===== src/rtl/decade_ctr.sv =====
// Single BCD digit counter: up/down count, synchronous load with out-of-range clamp,
// and a combinational terminal-count carry for cascading digits.
module decade_ctr (
  input  logic       sys_clk,
  input  logic       up_dn,
  input  logic       cnt_en,
  input  logic       reset_n,
  input  logic       load,
  input  logic [3:0] load_val,
  output logic [3:0] count,
  output logic       carry
);

  logic [3:0] count_r;
  logic [3:0] count_nxt_s;
  logic       carry_s;

  function automatic logic [3:0] bcd_clamp(input logic [3:0] v);
    if (v <= 4'd9) begin
      bcd_clamp = v;
    end else begin
      bcd_clamp = 4'd0;
    end
  endfunction

  // Any value at or above 9 wraps to 0 so the digit can never leave 0-9.
  function automatic logic [3:0] bcd_inc(input logic [3:0] v);
    if (v >= 4'd9) begin
      bcd_inc = 4'd0;
    end else begin
      bcd_inc = v + 4'd1;
    end
  endfunction

  function automatic logic [3:0] bcd_dec(input logic [3:0] v);
    if ((v == 4'd0) || (v > 4'd9)) begin
      bcd_dec = 4'd9;
    end else begin
      bcd_dec = v - 4'd1;
    end
  endfunction

  // Next-count selection: load beats counting, counting beats hold.
  always_comb begin
    count_nxt_s = count_r;
    if (load) begin
      count_nxt_s = bcd_clamp(load_val);
    end else if (cnt_en) begin
      if (up_dn) begin
        count_nxt_s = bcd_inc(count_r);
      end else begin
        count_nxt_s = bcd_dec(count_r);
      end
    end else begin
      count_nxt_s = count_r;
    end
  end

  // Terminal count: high in the cycle whose next edge wraps the digit.
  always_comb begin
    carry_s = 1'b0;
    if (cnt_en && !load) begin
      if (up_dn) begin
        carry_s = (count_r == 4'd9);
      end else begin
        carry_s = (count_r == 4'd0);
      end
    end else begin
      carry_s = 1'b0;
    end
  end

  // Digit register with asynchronous clear.
  always_ff @(posedge sys_clk or negedge reset_n) begin
    if (!reset_n) begin
      count_r <= 4'd0;
    end else begin
      count_r <= count_nxt_s;
    end
  end

  assign count = count_r;
  assign carry = carry_s;

endmodule


===== config.mk =====
export PLATFORM = ihp-sg13g2
export DESIGN_NAME = decade_ctr
export DESIGN_NICKNAME = d
export VERILOG_FILES = /design/src/rtl/decade_ctr.sv
export SDC_FILE = /design/constraint.sdc
export NUM_CORES = 1
export LEC_CHECK = 0
export BUFFER_PORTS_ARGS = -buffer_cell sg13g2_buf_4
export CORE_AREA = 30 30 93 96
export CTS_BUF_LIST = sg13g2_buf_16
export CTS_CLUSTER_SIZE = 6
export DETAILED_ROUTE_END_ITERATION = 8
export DIE_AREA = 0 0 123 126
export PLACE_DENSITY = 0.45
export REMOVE_ABC_BUFFERS = 1
export SLEW_MARGIN = 20
export SYNTH_ARGS = -nofsm -noshare
export SYNTH_HDL_FRONTEND = slang
export SYNTH_SLANG_ARGS = --single-unit

===== constraint.sdc =====
create_clock -name sys_clk -period 2.11 [get_ports sys_clk]
set_clock_uncertainty 0.05 [all_clocks]
set_input_delay 0.422 -clock sys_clk [delete_from_list [all_inputs] [get_ports sys_clk]]
set_output_delay 0.422 -clock sys_clk [all_outputs]
set_load 0.01 [all_outputs]

===== ihp-sg13g2_excerpts/config.mk =====
# Excerpt of ihp-sg13g2/config.mk
# The design's config.mk overrides what is set with ?=.
export DONT_USE_CELLS += \
sg13g2_lgcp_1 \
sg13g2_sighold \
sg13g2_slgcp_1 \
sg13g2_dfrbp_2
export CORE_MARGIN ?= 17.5
export PLACE_DENSITY ?= 0.65
export MIN_ROUTING_LAYER    ?= Metal2
export MAX_ROUTING_LAYER    ?= Metal5

===== ihp-sg13g2_excerpts/tech.lef =====
# Excerpt of ihp-sg13g2/lef/sg13g2_tech.lef
LAYER Metal1
  TYPE ROUTING ;
  DIRECTION HORIZONTAL ;
  PITCH 0.42 ;
  WIDTH 0.16 ;
END Metal1
LAYER Metal2
  TYPE ROUTING ;
  DIRECTION VERTICAL ;
  PITCH 0.48 ;
  WIDTH 0.20 ;
END Metal2
LAYER Metal3
  TYPE ROUTING ;
  DIRECTION HORIZONTAL ;
  PITCH 0.42 ;
  WIDTH 0.20 ;
END Metal3
LAYER Metal4
  TYPE ROUTING ;
  DIRECTION VERTICAL ;
  PITCH 0.48 ;
  WIDTH 0.20 ;
END Metal4
LAYER Metal5
  TYPE ROUTING ;
  DIRECTION HORIZONTAL ;
  PITCH 0.42 ;
  WIDTH 0.20 ;
END Metal5
# Excerpt of ihp-sg13g2/lef/sg13g2_stdcell.lef
SITE CoreSite
  CLASS CORE ;
  SIZE 0.48 BY 3.78 ;
END CoreSite

===== ihp-sg13g2_excerpts/setRC.tcl =====
# Excerpt of ihp-sg13g2/setRC.tcl
# Resistance in kohm and capacitance in pF, per um of wire. Final timing uses extracted values instead.
set_layer_rc -layer Metal2 -resistance 2.53519E-03 -capacitance 1.69121E-04
set_layer_rc -layer Metal3 -resistance 1.54329E-03 -capacitance 1.82832E-04
set_layer_rc -layer Metal4 -resistance 6.31424E-04 -capacitance 1.66454E-04
set_layer_rc -layer Metal5 -resistance 6.84051E-04 -capacitance 8.57431E-05
set_wire_rc -signal -resistance 2.07259E-03 -capacitance 1.73072E-04
set_wire_rc -clock -resistance 2.48603E-03 -capacitance 1.44812E-04

===== ihp-sg13g2_excerpts/cells.lib =====
/* Excerpt of the cell library that the flow read, with its values unchanged. It holds, for a
   selection of cell families, the type with the most total area after synthesis of run 1. It also
   covers part of the worst setup path after layout of run 1. Some of that path's arcs have their
   delay table, with only the index points near the path's slews and loads. Further tables are
   examples, with their first few index points only. Everything else is left out. */
/* ihp-sg13g2/lib/sg13g2_stdcell_typ_1p20V_25C.lib */
library (sg13g2_stdcell_typ_1p20V_25C) {
  delay_model : table_lookup;
  capacitive_load_unit (1,pf);
  leakage_power_unit : "1pW";
  time_unit : "1ns";
  voltage_unit : "1V";
  nom_temperature : 25;
  nom_voltage : 1.2;
  operating_conditions (sg13g2_stdcell_typ_1p20V_25C) {
    process : 1;
    temperature : 25;
    voltage : 1.2;
  }
  lu_table_template (TIMING_DELAY_7x7ds1) {
    variable_1 : input_net_transition;
    variable_2 : total_output_net_capacitance;
  }
  power_lut_template (passive_POWER_7x1ds1) {
    variable_1 : input_transition_time;
  }
  cell (sg13g2_a21oi_1) {
    area : 9.072;
    cell_leakage_power : 114.477;
    pin (Y) {
      direction : "output";
      function : "!((A1*A2)+B1)";
    }
    pin (A1) {
      direction : "input";
      capacitance : 0.00301392;
      rise_capacitance : 0.00298592;
      fall_capacitance : 0.00304192;
    }
    pin (A2) {
      direction : "input";
      capacitance : 0.00304949;
      rise_capacitance : 0.00309582;
      fall_capacitance : 0.00300316;
    }
    pin (B1) {
      direction : "input";
      capacitance : 0.00287829;
      rise_capacitance : 0.0029488;
      fall_capacitance : 0.00280779;
    }
  }
  cell (sg13g2_buf_4) {
    area : 14.5152;
    pin (X) {
      direction : "output";
      function : "A";
      timing () {
        related_pin : "A";
        timing_sense : positive_unate;
        timing_type : combinational;
        cell_rise (TIMING_DELAY_7x7ds1) {
          index_1 ("0.0966, 0.174");
          index_2 ("0.001, 0.0936, 0.156");
          values ( \
            "0.112562, 0.189354, 0.233147", \
            "0.142069, 0.221334, 0.264958" \
          );
        }
        cell_fall (TIMING_DELAY_7x7ds1) {
          index_1 ("0.0186, 0.0966, 0.174");
          index_2 ("0.001, 0.0936");
          values ( \
            "0.0624446, 0.126646", \
            "0.0998451, 0.165055", \
            "0.124525, 0.191821" \
          );
        }
      }
    }
    pin (A) {
      direction : "input";
      capacitance : 0.00370215;
      rise_capacitance : 0.0038592;
      fall_capacitance : 0.00354511;
    }
  }
  cell (sg13g2_buf_8) {
    area : 23.5872;
    cell_leakage_power : 692.69;
    pin (X) {
      direction : "output";
      function : "A";
    }
    pin (A) {
      direction : "input";
      capacitance : 0.00856578;
      rise_capacitance : 0.00870885;
      fall_capacitance : 0.00842272;
    }
  }
  cell (sg13g2_dfrbpq_1) {
    area : 48.9888;
    cell_leakage_power : 510.516;
    pin (Q) {
      direction : "output";
      function : "IQ";
    }
    pin (CLK) {
      direction : "input";
      capacitance : 0.00276968;
      rise_capacitance : 0.00296935;
      fall_capacitance : 0.00253673;
      internal_power () {
        rise_power (passive_POWER_7x1ds1) {
          index_1 ("0.0186, 0.0966, 0.174");
          values ( \
            "0.0110468, 0.0106605, 0.0106869" \
          );
        }
      }
    }
    pin (D) {
      direction : "input";
      capacitance : 0.00141962;
      rise_capacitance : 0.00140953;
      fall_capacitance : 0.00142972;
    }
    pin (RESET_B) {
      direction : "input";
      capacitance : 0.00508666;
      rise_capacitance : 0.00509659;
      fall_capacitance : 0.00507838;
    }
    ff (IQ,IQN) {
      clear : "RESET_B'";
      clocked_on : "CLK";
      next_state : "D";
    }
  }
  cell (sg13g2_inv_1) {
    area : 5.4432;
    pin (Y) {
      direction : "output";
      function : "!(A)";
      timing () {
        related_pin : "A";
        timing_sense : negative_unate;
        timing_type : combinational;
        cell_rise (TIMING_DELAY_7x7ds1) {
          index_1 ("0.0186, 0.0966");
          index_2 ("0.001, 0.0234");
          values ( \
            "0.0205647, 0.0848969", \
            "0.0398334, 0.127379" \
          );
        }
      }
    }
    pin (A) {
      direction : "input";
      capacitance : 0.00286745;
      rise_capacitance : 0.0029192;
      fall_capacitance : 0.00281571;
    }
  }
  cell (sg13g2_nand2_1) {
    area : 7.2576;
    pin (Y) {
      direction : "output";
      function : "!(A*B)";
      timing () {
        related_pin : "A";
        timing_sense : negative_unate;
        timing_type : combinational;
        cell_fall (TIMING_DELAY_7x7ds1) {
          index_1 ("0.0186, 0.0966");
          index_2 ("0.001, 0.0234");
          values ( \
            "0.0301493, 0.124142", \
            "0.0529312, 0.165599" \
          );
        }
      }
    }
    pin (A) {
      direction : "input";
      capacitance : 0.00288593;
      rise_capacitance : 0.00292764;
      fall_capacitance : 0.00284422;
    }
    pin (B) {
      direction : "input";
      capacitance : 0.00297812;
      rise_capacitance : 0.00309603;
      fall_capacitance : 0.0028602;
    }
  }
  cell (sg13g2_nor3_1) {
    area : 9.072;
    pin (Y) {
      direction : "output";
      function : "!(A+B+C)";
      timing () {
        related_pin : "C";
        timing_sense : negative_unate;
        timing_type : combinational;
        cell_rise (TIMING_DELAY_7x7ds1) {
          index_1 ("0.0186, 0.0966");
          index_2 ("0.001, 0.0234");
          values ( \
            "0.05497, 0.255903", \
            "0.079928, 0.28532" \
          );
        }
      }
    }
    pin (A) {
      direction : "input";
      capacitance : 0.00301098;
      rise_capacitance : 0.00297013;
      fall_capacitance : 0.00305182;
    }
    pin (B) {
      direction : "input";
      capacitance : 0.00302226;
      rise_capacitance : 0.00301265;
      fall_capacitance : 0.00303188;
    }
    pin (C) {
      direction : "input";
      capacitance : 0.00289876;
      rise_capacitance : 0.00297618;
      fall_capacitance : 0.00282134;
    }
  }
  cell (sg13g2_o21ai_1) {
    area : 9.072;
    cell_leakage_power : 126.64;
    pin (Y) {
      direction : "output";
      function : "!((A1+A2)*B1)";
    }
    pin (A1) {
      direction : "input";
      capacitance : 0.00337155;
      rise_capacitance : 0.00346418;
      fall_capacitance : 0.00327892;
    }
    pin (A2) {
      direction : "input";
      capacitance : 0.0033406;
      rise_capacitance : 0.00352754;
      fall_capacitance : 0.00315366;
    }
    pin (B1) {
      direction : "input";
      capacitance : 0.00320963;
      rise_capacitance : 0.00329962;
      fall_capacitance : 0.00311964;
    }
  }
}

# The excerpt's cells in the synthesized netlist of run 1
synth_cell_usage:
  columns: ["cell", "n", "total_area_um2"]
  rows:
  - ["dfrbpq_1", 4, 196.0]
  - ["o21ai_1", 7, 63.5]
  - ["buf_8", 2, 47.2]
  - ["a21oi_1", 5, 45.4]
  - ["nor3_1", 2, 18.1]
  - ["inv_1", 3, 16.3]
  - ["nand2_1", 1, 7.3]
  - ["other types (18)", 28, 357.4]
  - ["all cells", 52, 751.1]

# Worst setup path after layout of run 1, arc by arc
# With extracted wires. A load is pins plus wire; the timer also models wire resistance, so a delay can differ from the table's value at that load.
layout_launch:
  path_kind: "input -> output"
  input_arrival_ns: 0.4220
layout_path_arcs:
  columns: ["cell", "arc", "edge_in_out", "input_wire_delay_ns", "input_transition_ns", "fanout", "output_load_pF", "arc_delay_ns", "out_arrival_ns"]
  rows:
  - ["buf_4", "A->X", "fall->fall", 0.0001, 0.0001, 6, 0.0243, 0.0696, 0.4916]
  - ["inv_1", "A->Y", "fall->rise", 0.0003, 0.0317, 5, 0.0185, 0.0771, 0.5691]
  - ["nand2_1", "A->Y", "rise->fall", 0.0001, 0.0827, 3, 0.0121, 0.1032, 0.6724]
  - ["nor3_1", "C->Y", "fall->rise", 0.0001, 0.0872, 1, 0.0049, 0.1129, 0.7854]
  - ["buf_4", "A->X", "rise->rise", 0.0000, 0.1069, 1, 0.0135, 0.1268, 0.9123]
layout_path_end:
  arrival_ns: 0.9125
  t_required_ns: 1.6380
  path_slack_ns: 0.7255

==> impl_metrics.ini, run 1 <==
[grt]
track_usage_pct = 1.55
grt_pass1_wl_um = 2580
antenna_found_initial = 0
grt-ovfl-total = 0
grt_max_degree = 9
grt_pass1_vias = 394

[finish]
area_delta_synth_final_pct = 34.8
seqCellArea_um2 = 196
final_cell_mix = 13 x buf_4, 7 x o21ai_1, 5 x a21oi_1, 4 x dfrbpq_1, 4 x buf_1
multi_input_comb_area_um2 = 446
fillers = 287
drive_gt1_share_pct = 27.5
nets = 80
largest_register_ffs = 4
final_common_cell = buf_4
antenna_cells = 0

[clocking]
cts-hold-fix-buffers = 0
clockRootBuffer = buf_16
cts_buffers = 3
clock_latency_ps = 110
cts.sinks = 4
cts_max_level = 1
clk_path_buf_depth = 2
clk_pin_slew_ps = 20
cts.repair.resized = 0
postCtsSetupRepairBufs = 0
cts_tree = done

[place]
dp_hpwl_um = 1470
routabilityCongestion = 0.482
numPortBuffers = 13

[critical_path]
cp_max_fo = 6
rr_worst_depth = 5
worstSetupPathType = input pin to primary output
cp-end-kind = primary output
rrSetupSlack_ps = 1070
start_kind = input pin
cp.required_ps = 1640
arrival_ps = 910

[floorplan]
core-area_mm2 = 0.00401
die_x_um = 123
die_h_um = 126
tap-cell-count = 0
num_rows = 17
die_area_mm2 = 0.0155
start_util_pct = 18.7
pin_count = 14

[logic_synthesis]
seq_area_frac_synth_pct = 26.1
ys_top_cells_by_area = dfrbpq_1 26%, o21ai_1 8.5%, buf_8 6.3%
yosys.area.top_type = dfrbpq_1
synth_top_flop_cell = dfrbpq_1
synth_area_um2 = 751
synth_top_area_share_pct = 26.1
syn_area_per_cell_um2 = 14.4
synth_warnings = 1
ys_ff_latch = 4
syn_inst = 52
synth_cell_types = 25

[timing]
rsz0062_at_grt = false
fmax_ghz = 0.722
finalSetupTns_ps = 0
setup_viol = 0
drv_slew = 0
finalHoldViolCount = 0
period_share_pct = 65.6
period_needed_ps = 1380
holdWs_ps = 315
tightest_slew_ps = 180
drv_fanout = 0
slew_headroom_pct = 92.8

[routing]
post_drt_wl_per_cell_um = 24.2
wl_metal3_um = 749
drt_first_pass_iters = 2
wl_metal4_um = 14
ant_nets = 0
drtIter0Drc = 41
routed_via_density = 5.83
vias = 402
wl_metal2_um = 906
finalWirelength_um = 1670
topRoutingLayerUsed = Metal4
drc = 0

[min_path]
min_delay_path_depth = 2
hold_path_class = register to register

[run]
cap_violations = 0

[power]
total_power_mw = 0.435
peakVddDrop_v = 0.000839
power.leakage_nw = 194
powerDensity_mw_per_mm2 = 430

[outcome]
outcome = finished, final reports clean
[through the flow]
step	utilization (%)	setup slack, ps	cells	cell area (um2)
5_1_grt	25.2	683	69	1010
3_3_place_gp	21.9	727	66	876
6_report	25.2	725	69	1010
2_1_floorplan	-	903	49	659
4_1_cts	25.2	723	69	1010
3_5_place_dp	21.9	723	66	876
[cells by family after synthesis]
group,after synthesis,synth area share [%]
DFF,4,26.1
muxes,1,2.42
AOI/OAI and AO/OA,19,26.3
xor gates and xnor gates,2,3.87
buffers and inverters,6,14.5
and+or+nand+nor,20,26.8
[layer usage]
layer   up-vias  track usage (%)
Metal3        4             2.68
Metal2      173             3.62
Metal1      225                -
Metal5        -                0
Metal4        0                0
[worst max-delay path: stages]
cell and delay [ps]:
buf_4 70, inv_1 80, nand2_1 100, nor3_1 110, buf_4 130
[final cells by class]
class	instances	area share (%)
Sequential cell	4	19.4
Timing Repair Buffer	17	21.5
Inverter	3	1.61
Clock buffer	3	13.4
Multi-Input combinational cell	42	44.1
[synth_stat cells, types with 2 or more instances]
library cell  instances
and2_1                2
or2_1                 2
nand3_1               3
dfrbpq_1              4
buf_8                 2
a21oi_1               5
nor2_1                2
a21o_1                3
o21ai_1               7
nor3_1                2
xnor2_1               2
a221oi_1              2
inv_1                 3
a22oi_1               2
[worst paths after layout]
check | from | endpoint
min in group asynchronous | reset_n | count[1]
setup reg to reg | count[3] | count[0]
hold reg to reg | count[2] | count[2]
hold / removal | count[2] | count[2]
setup / recovery | load | carry
max in group asynchronous | reset_n | count[3]
[power by group]
part / internal [mW] / total, mW / switching, mW
Sequential: 0.113 / 0.118 / 0.00493
Clock: 0.206 / 0.243 / 0.0366
Combinational: 0.0379 / 0.0747 / 0.0368
Note: power is estimated with default switching activity, not from simulation.
==> run 2, diff against run 1 <==
--- a/config.mk
+++ b/config.mk
@@ -5,13 +5,14 @@
 export SDC_FILE = /design/constraint.sdc
 export NUM_CORES = 1
 export LEC_CHECK = 0
+export ABC_AREA = 1
 export BUFFER_PORTS_ARGS = -buffer_cell sg13g2_buf_4
 export CORE_AREA = 30 30 93 96
 export CTS_BUF_LIST = sg13g2_buf_16
 export CTS_CLUSTER_SIZE = 6
 export DETAILED_ROUTE_END_ITERATION = 8
 export DIE_AREA = 0 0 123 126
-export PLACE_DENSITY = 0.45
+export PLACE_DENSITY = 0.44
 export REMOVE_ABC_BUFFERS = 1
 export SLEW_MARGIN = 20
 export SYNTH_ARGS = -nofsm -noshare
==> constraint.sdc (replaced) <==
create_clock -name sys_clk -period 1.21 [get_ports sys_clk]
set_clock_uncertainty 0.05 [all_clocks]
set_input_delay 0.242 -clock sys_clk [delete_from_list [all_inputs] [get_ports sys_clk]]
set_output_delay 0.242 -clock sys_clk [all_outputs]
set_load 0.01 [all_outputs]
==> impl_metrics.ini, run 2 <==
[clocking]
cts-hold-fix-buffers = 0
cts.repair.resized = 0
postCtsSetupRepairBufs = 0
cts_buffers = 3
clockRootBuffer = buf_16
clock_latency_ps = 110
clk_pin_slew_ps = 20
cts_tree = done
clk_path_buf_depth = 2
cts.sinks = 4
cts_max_level = 1

[routing]
routed_via_density = 5.24
drc = 0
post_drt_wl_per_cell_um = 21.9
drt_first_pass_iters = 2
finalWirelength_um = 1730
drtIter0Drc = 6
ant_nets = 0
vias = 414

[timing]
setup_viol = 0
setup_ws_ps = 99.3
finalHoldViolCount = 0
drv_slew = 0
finalSetupTns_ps = 0
period_needed_ps = 1110
rsz0062_at_grt = false
slew_headroom_pct = 94.1
drv_fanout = 0
tightest_slew_ps = 148
fmax_ghz = 0.900
period_share_pct = 91.8

[floorplan]
die_area_mm2 = 0.0155
die_x_um = 123
tap-cell-count = 0
start_util_pct = 16.8
die_h_um = 126
pin_count = 14
num_rows = 17
core-area_mm2 = 0.00401

[logic_synthesis]
yosys.area.top_type = dfrbpq_1
synth_warnings = 1
ys_ff_latch = 4
ys_top_cells_by_area = dfrbpq_1 29%, nand2_1 14%, nand3_1 9.4%
seq_area_frac_synth_pct = 29.1
syn_area_per_cell_um2 = 11.0
syn_inst = 61
yosysMostFrequentCell = nand2_1
synth_top_flop_cell = dfrbpq_1
synth_cell_types = 16
synth_area_um2 = 673
synth_top_area_share_pct = 29.1
synth_top_cells_by_count = 13 x nand2_1, 10 x inv_1, 7 x nand3_1

[critical_path]
rr_endpoint = count[2]
critPathBufInv = 1
arrival_ps = 820
start_kind = register
r2r-start = count[3]
slowest_delay_ps = 220
rrSetupSlack_ps = 290
cp_max_fo = 5
cp_cell_sequence = nor2_2, nand2_2, o21ai_1, and2_1, buf_4
worstSetupPathType = register to primary output
cp-end-kind = primary output
crit_slowest_cell = dfrbpq_1
cp.required_ps = 920
crit_family = simple AND/OR/NAND/NOR gates
rr_worst_depth = 8

[finish]
area_delta_synth_final_pct = 50.4
final_cell_mix = 13 x nand2_1, 13 x buf_4, 10 x inv_1, 7 x nand3_1, 6 x o21ai_1
fin_cells = 79
largest_register_ffs = 4
drive_gt1_share_pct = 26.6
antenna_cells = 0
nets = 90

[power]
power_switching_mw = 0.150
p_comb_share_pct = 17.0
peakVddDrop_v = 0.00110
power.leakage_nw = 194
clkPwrFrac_pct = 55.1
p_sw_share_pct = 19.4
powerDensity_mw_per_mm2 = 762
seqPwrFrac_pct = 27.9
p_int_mw = 0.621

[place]
dp_hpwl_um = 1550
place_inst = 76
routabilityCongestion = 0.504
numPortBuffers = 13
preCtsSetupSlack_ps = 222

[grt]
antenna_found_initial = 0
grt_pass1_vias = 466
grt-ovfl-total = 0
track_usage_pct = 1.68
grt_max_degree = 8
grt_pass1_wl_um = 2790

[outcome]
outcome = finished, final reports clean

[run]
cap_violations = 0

[min_path]
hold_path_class = input pin to asynchronous set/reset pin
[run 2: cell count changes after synthesis, moves of 2 or more]
cell      change
a21o_1        -3
a221oi_1      -2
buf_8         -2
inv_1         +7
nand2_1      +12
nand2_2       +2
nand3_1       +4
or2_1         -2
[run 2: stage by stage]
stage / total power, mW / area (um2) / hold slack, ps / utilization [%]
3_3_place_gp: 0.351 / 876 / 302 / 21.9
4_1_cts: 0.777 / 1010 / 264 / 25.2
3_5_place_dp: 0.350 / 876 / 308 / 21.9
2_1_floorplan: 0.288 / 673 / 289 / -
6_report: 0.771 / 1010 / 265 / 25.2
5_1_grt: 0.804 / 1010 / 265 / 25.2
[run 2: worst max path at each step]
stage | slack [ps] | to | from | depth (start not counted)
3_3_place_gp | 210 | carry | count[2] | 5
3_5_place_dp | 220 | carry | count[2] | 5
2_1_floorplan | 330 | carry | count[1] | 4
5_1_grt | 20 | carry | count[1] | 5
4_1_cts | 90 | carry | count[2] | 5
6_report | 100 | carry | count[2] | 5
[run 2: kinds of logic after synthesis]
kind of cell | synth area share (%)
simple gates | 39.9
compound gates | 18.6
buf+inv | 8.09
flops | 29.1
xor+xnor | 4.31
[run 2: final cells by class]
class                   count  area [um2]
fillers                   283        3000
multi-input cells          47         423
repair buffers             15         203
flip-flops and latches      4         196
clock buffers               3         136
inverters                  10        54.4
[run 2: metal layers]
layer	global-route usage, %	vias up	wire (um)
Metal1	-	239	-
Metal2	3.59	175	868
Metal3	3.15	0	863
Metal4	0	0	0
Metal5	0	-	0
[run 2: power by group through the flow]
stage               Clock (mW)  Sequential, mW  Combinational [mW]
finish                   0.425           0.216               0.131
global route             0.438           0.218               0.148
detailed placement           0           0.217               0.133
global placement             0           0.217               0.133
CTS                      0.427           0.216               0.133
floorplan                    0           0.217              0.0707
[run 2: worst register-to-register path, stage by stage (launching register included)]
cell and delay, ps:
dfrbpq_1 200, buf_1 130, inv_1 80, nand2_2 50, nand3_1 90, nand3_1 60, nand2_1 50, nand2_1 40
nand2_1 40
==> run 3, diff against run 2 <==
--- a/config.mk
+++ b/config.mk
@@ -12,7 +12,7 @@
 export CTS_CLUSTER_SIZE = 6
 export DETAILED_ROUTE_END_ITERATION = 8
 export DIE_AREA = 0 0 123 126
-export PLACE_DENSITY = 0.44
+export PLACE_DENSITY = 0.31
 export REMOVE_ABC_BUFFERS = 1
 export SLEW_MARGIN = 20
 export SYNTH_ARGS = -nofsm -noshare
==> impl_metrics.ini, run 3 (synthesis results as in run 2) <==
[outcome]
outcome = finished, final reports clean

[grt]
antenna_found_initial = 0
grt_use_metal4_pct = 0
grt-ovfl-total = 0
metal2_usage_pct = 4.39
busiest_layer = Metal2
grt_max_degree = 8
metal3_usage_pct = 2.90
track_usage_pct = 1.78
grt_pass1_wl_um = 3040
grt_pass1_vias = 498

[clocking]
clk_path_buf_depth = 2
cts.sinks = 4
clock_latency_ps = 110
clockRootBuffer = buf_16
cts_buffers = 3
cts-hold-fix-buffers = 0
cts_tree = done
cts_max_level = 1
clk_pin_slew_ps = 20

[place]
preCtsSetupSlack_ps = 165
routabilityCongestion = 0.498
place_inst = 76
numPortBuffers = 13
dp_hpwl_um = 1570

[routing]
drc = 0
wl_metal4_um = 0
post_drt_wl_per_cell_um = 23.2
drtIter0Drc = 23
wl_metal2_um = 997
routed_via_density = 5.48
ant_nets = 0
vias = 433
wl_metal3_um = 831
finalWirelength_um = 1830
drt_first_pass_iters = 2

[floorplan]
die_x_um = 123
core-area_mm2 = 0.00401
tap-cell-count = 0
start_util_pct = 16.8
pin_count = 14
num_rows = 17
die_h_um = 126
die_area_mm2 = 0.0155

[timing]
drv_fanout = 0
period_needed_ps = 1130
setup_viol = 0
rsz0062_at_grt = false
tightest_slew_ps = 160
period_share_pct = 93.5
finalSetupTns_ps = 0
setup_ws_ps = 78.6
slew_headroom_pct = 93.6
fmax_ghz = 0.884
finalHoldViolCount = 0
drv_slew = 0

[power]
p_int_mw = 0.622
power_switching_mw = 0.153
clkPwrFrac_pct = 54.9
peakVddDrop_v = 0.00560
p_comb_share_pct = 17.4
power.leakage_nw = 193
powerDensity_mw_per_mm2 = 766
seqPwrFrac_pct = 27.7
p_sw_share_pct = 19.8

[finish]
fin_cells = 79
seqCellArea_um2 = 196
nets = 90
antenna_cells = 0
multi_input_comb_area_um2 = 423
fillers = 291
area_delta_synth_final_pct = 50.4
final_cell_mix = 13 x nand2_1, 13 x buf_4, 10 x inv_1, 7 x nand3_1, 6 x o21ai_1
drive_gt1_share_pct = 26.6
largest_register_ffs = 4

[critical_path]
cp.required_ps = 920
worstSetupPathType = register to primary output
start_kind = register
cp_max_fo = 5
critical_path.startpoint = count[1]
rrSetupSlack_ps = 250
r2r-start = count[3]
cp-end-kind = primary output
arrival_ps = 840

[run]
cap_violations = 0

[min_path]
hold_path_class = input pin to asynchronous set/reset pin
==> run 3: cell counts in the layout (fill, tap and decap cells not counted) <==
Identical to the previous run, type by type.
==> run 3: worst paths after layout <==
kind | end | cells after the start
setup / recovery | carry | 5
hold reg to reg | count[1] | 2
max in group asynchronous | count[0] | 1
hold / removal | count[3] | 1
min in group sys_clk | count[0] | 3
setup reg to reg | count[1] | 8
==> run 3: layout make-up <==
cell class                 instances  share of cell area [%]
sequential                         4                    19.4
timing repair buffer              15                    20.1
inverter                          10                    5.38
multi-input combinational         47                    41.8
clock buffer                       3                    13.4
==> run 3: power by group through the flow <==
stage / logic [mW] / registers [mW] / clock network [mW]
after floorplan: 0.0707 / 0.217 / 0
after global placement: 0.141 / 0.217 / 0
after detailed placement: 0.136 / 0.217 / 0
after CTS: 0.137 / 0.216 / 0.432
after global routing: 0.154 / 0.217 / 0.441
final: 0.135 / 0.215 / 0.426
==> run 3: routing by layer <==
| metal | vias up | part of all wire, % |
|---|---|---|
| Metal1 | 238 | - |
| Metal2 | 195 | 55 |
| Metal3 | 0 | 45 |
| Metal4 | 0 | 0 |
| Metal5 | - | 0 |
==> run 3: per-stage QoR <==
stage / hold slack [ps] / utilization, % / total power [mW] / cell area, um2
after floorplan: 289 / - / 0.288 / 673
after global placement: 319 / 21.9 / 0.359 / 876
after detailed placement: 323 / 21.9 / 0.353 / 876
after CTS: 268 / 25.2 / 0.785 / 1010
after global routing: 270 / 25.2 / 0.812 / 1010
final: 267 / 25.2 / 0.776 / 1010
==> run 3: critical path: stages (launching register included) <==
cell	delay, ps
dfrbpq_1	220
nor2_2	120
nand2_2	100
o21ai_1	100
and2_1	100
buf_4	90
==> run 3: timing repair <==
item	in CTS	in global routing
endpoints found under the setup margin	0	1
setup buffers	0	0
gates resized for setup	0	0
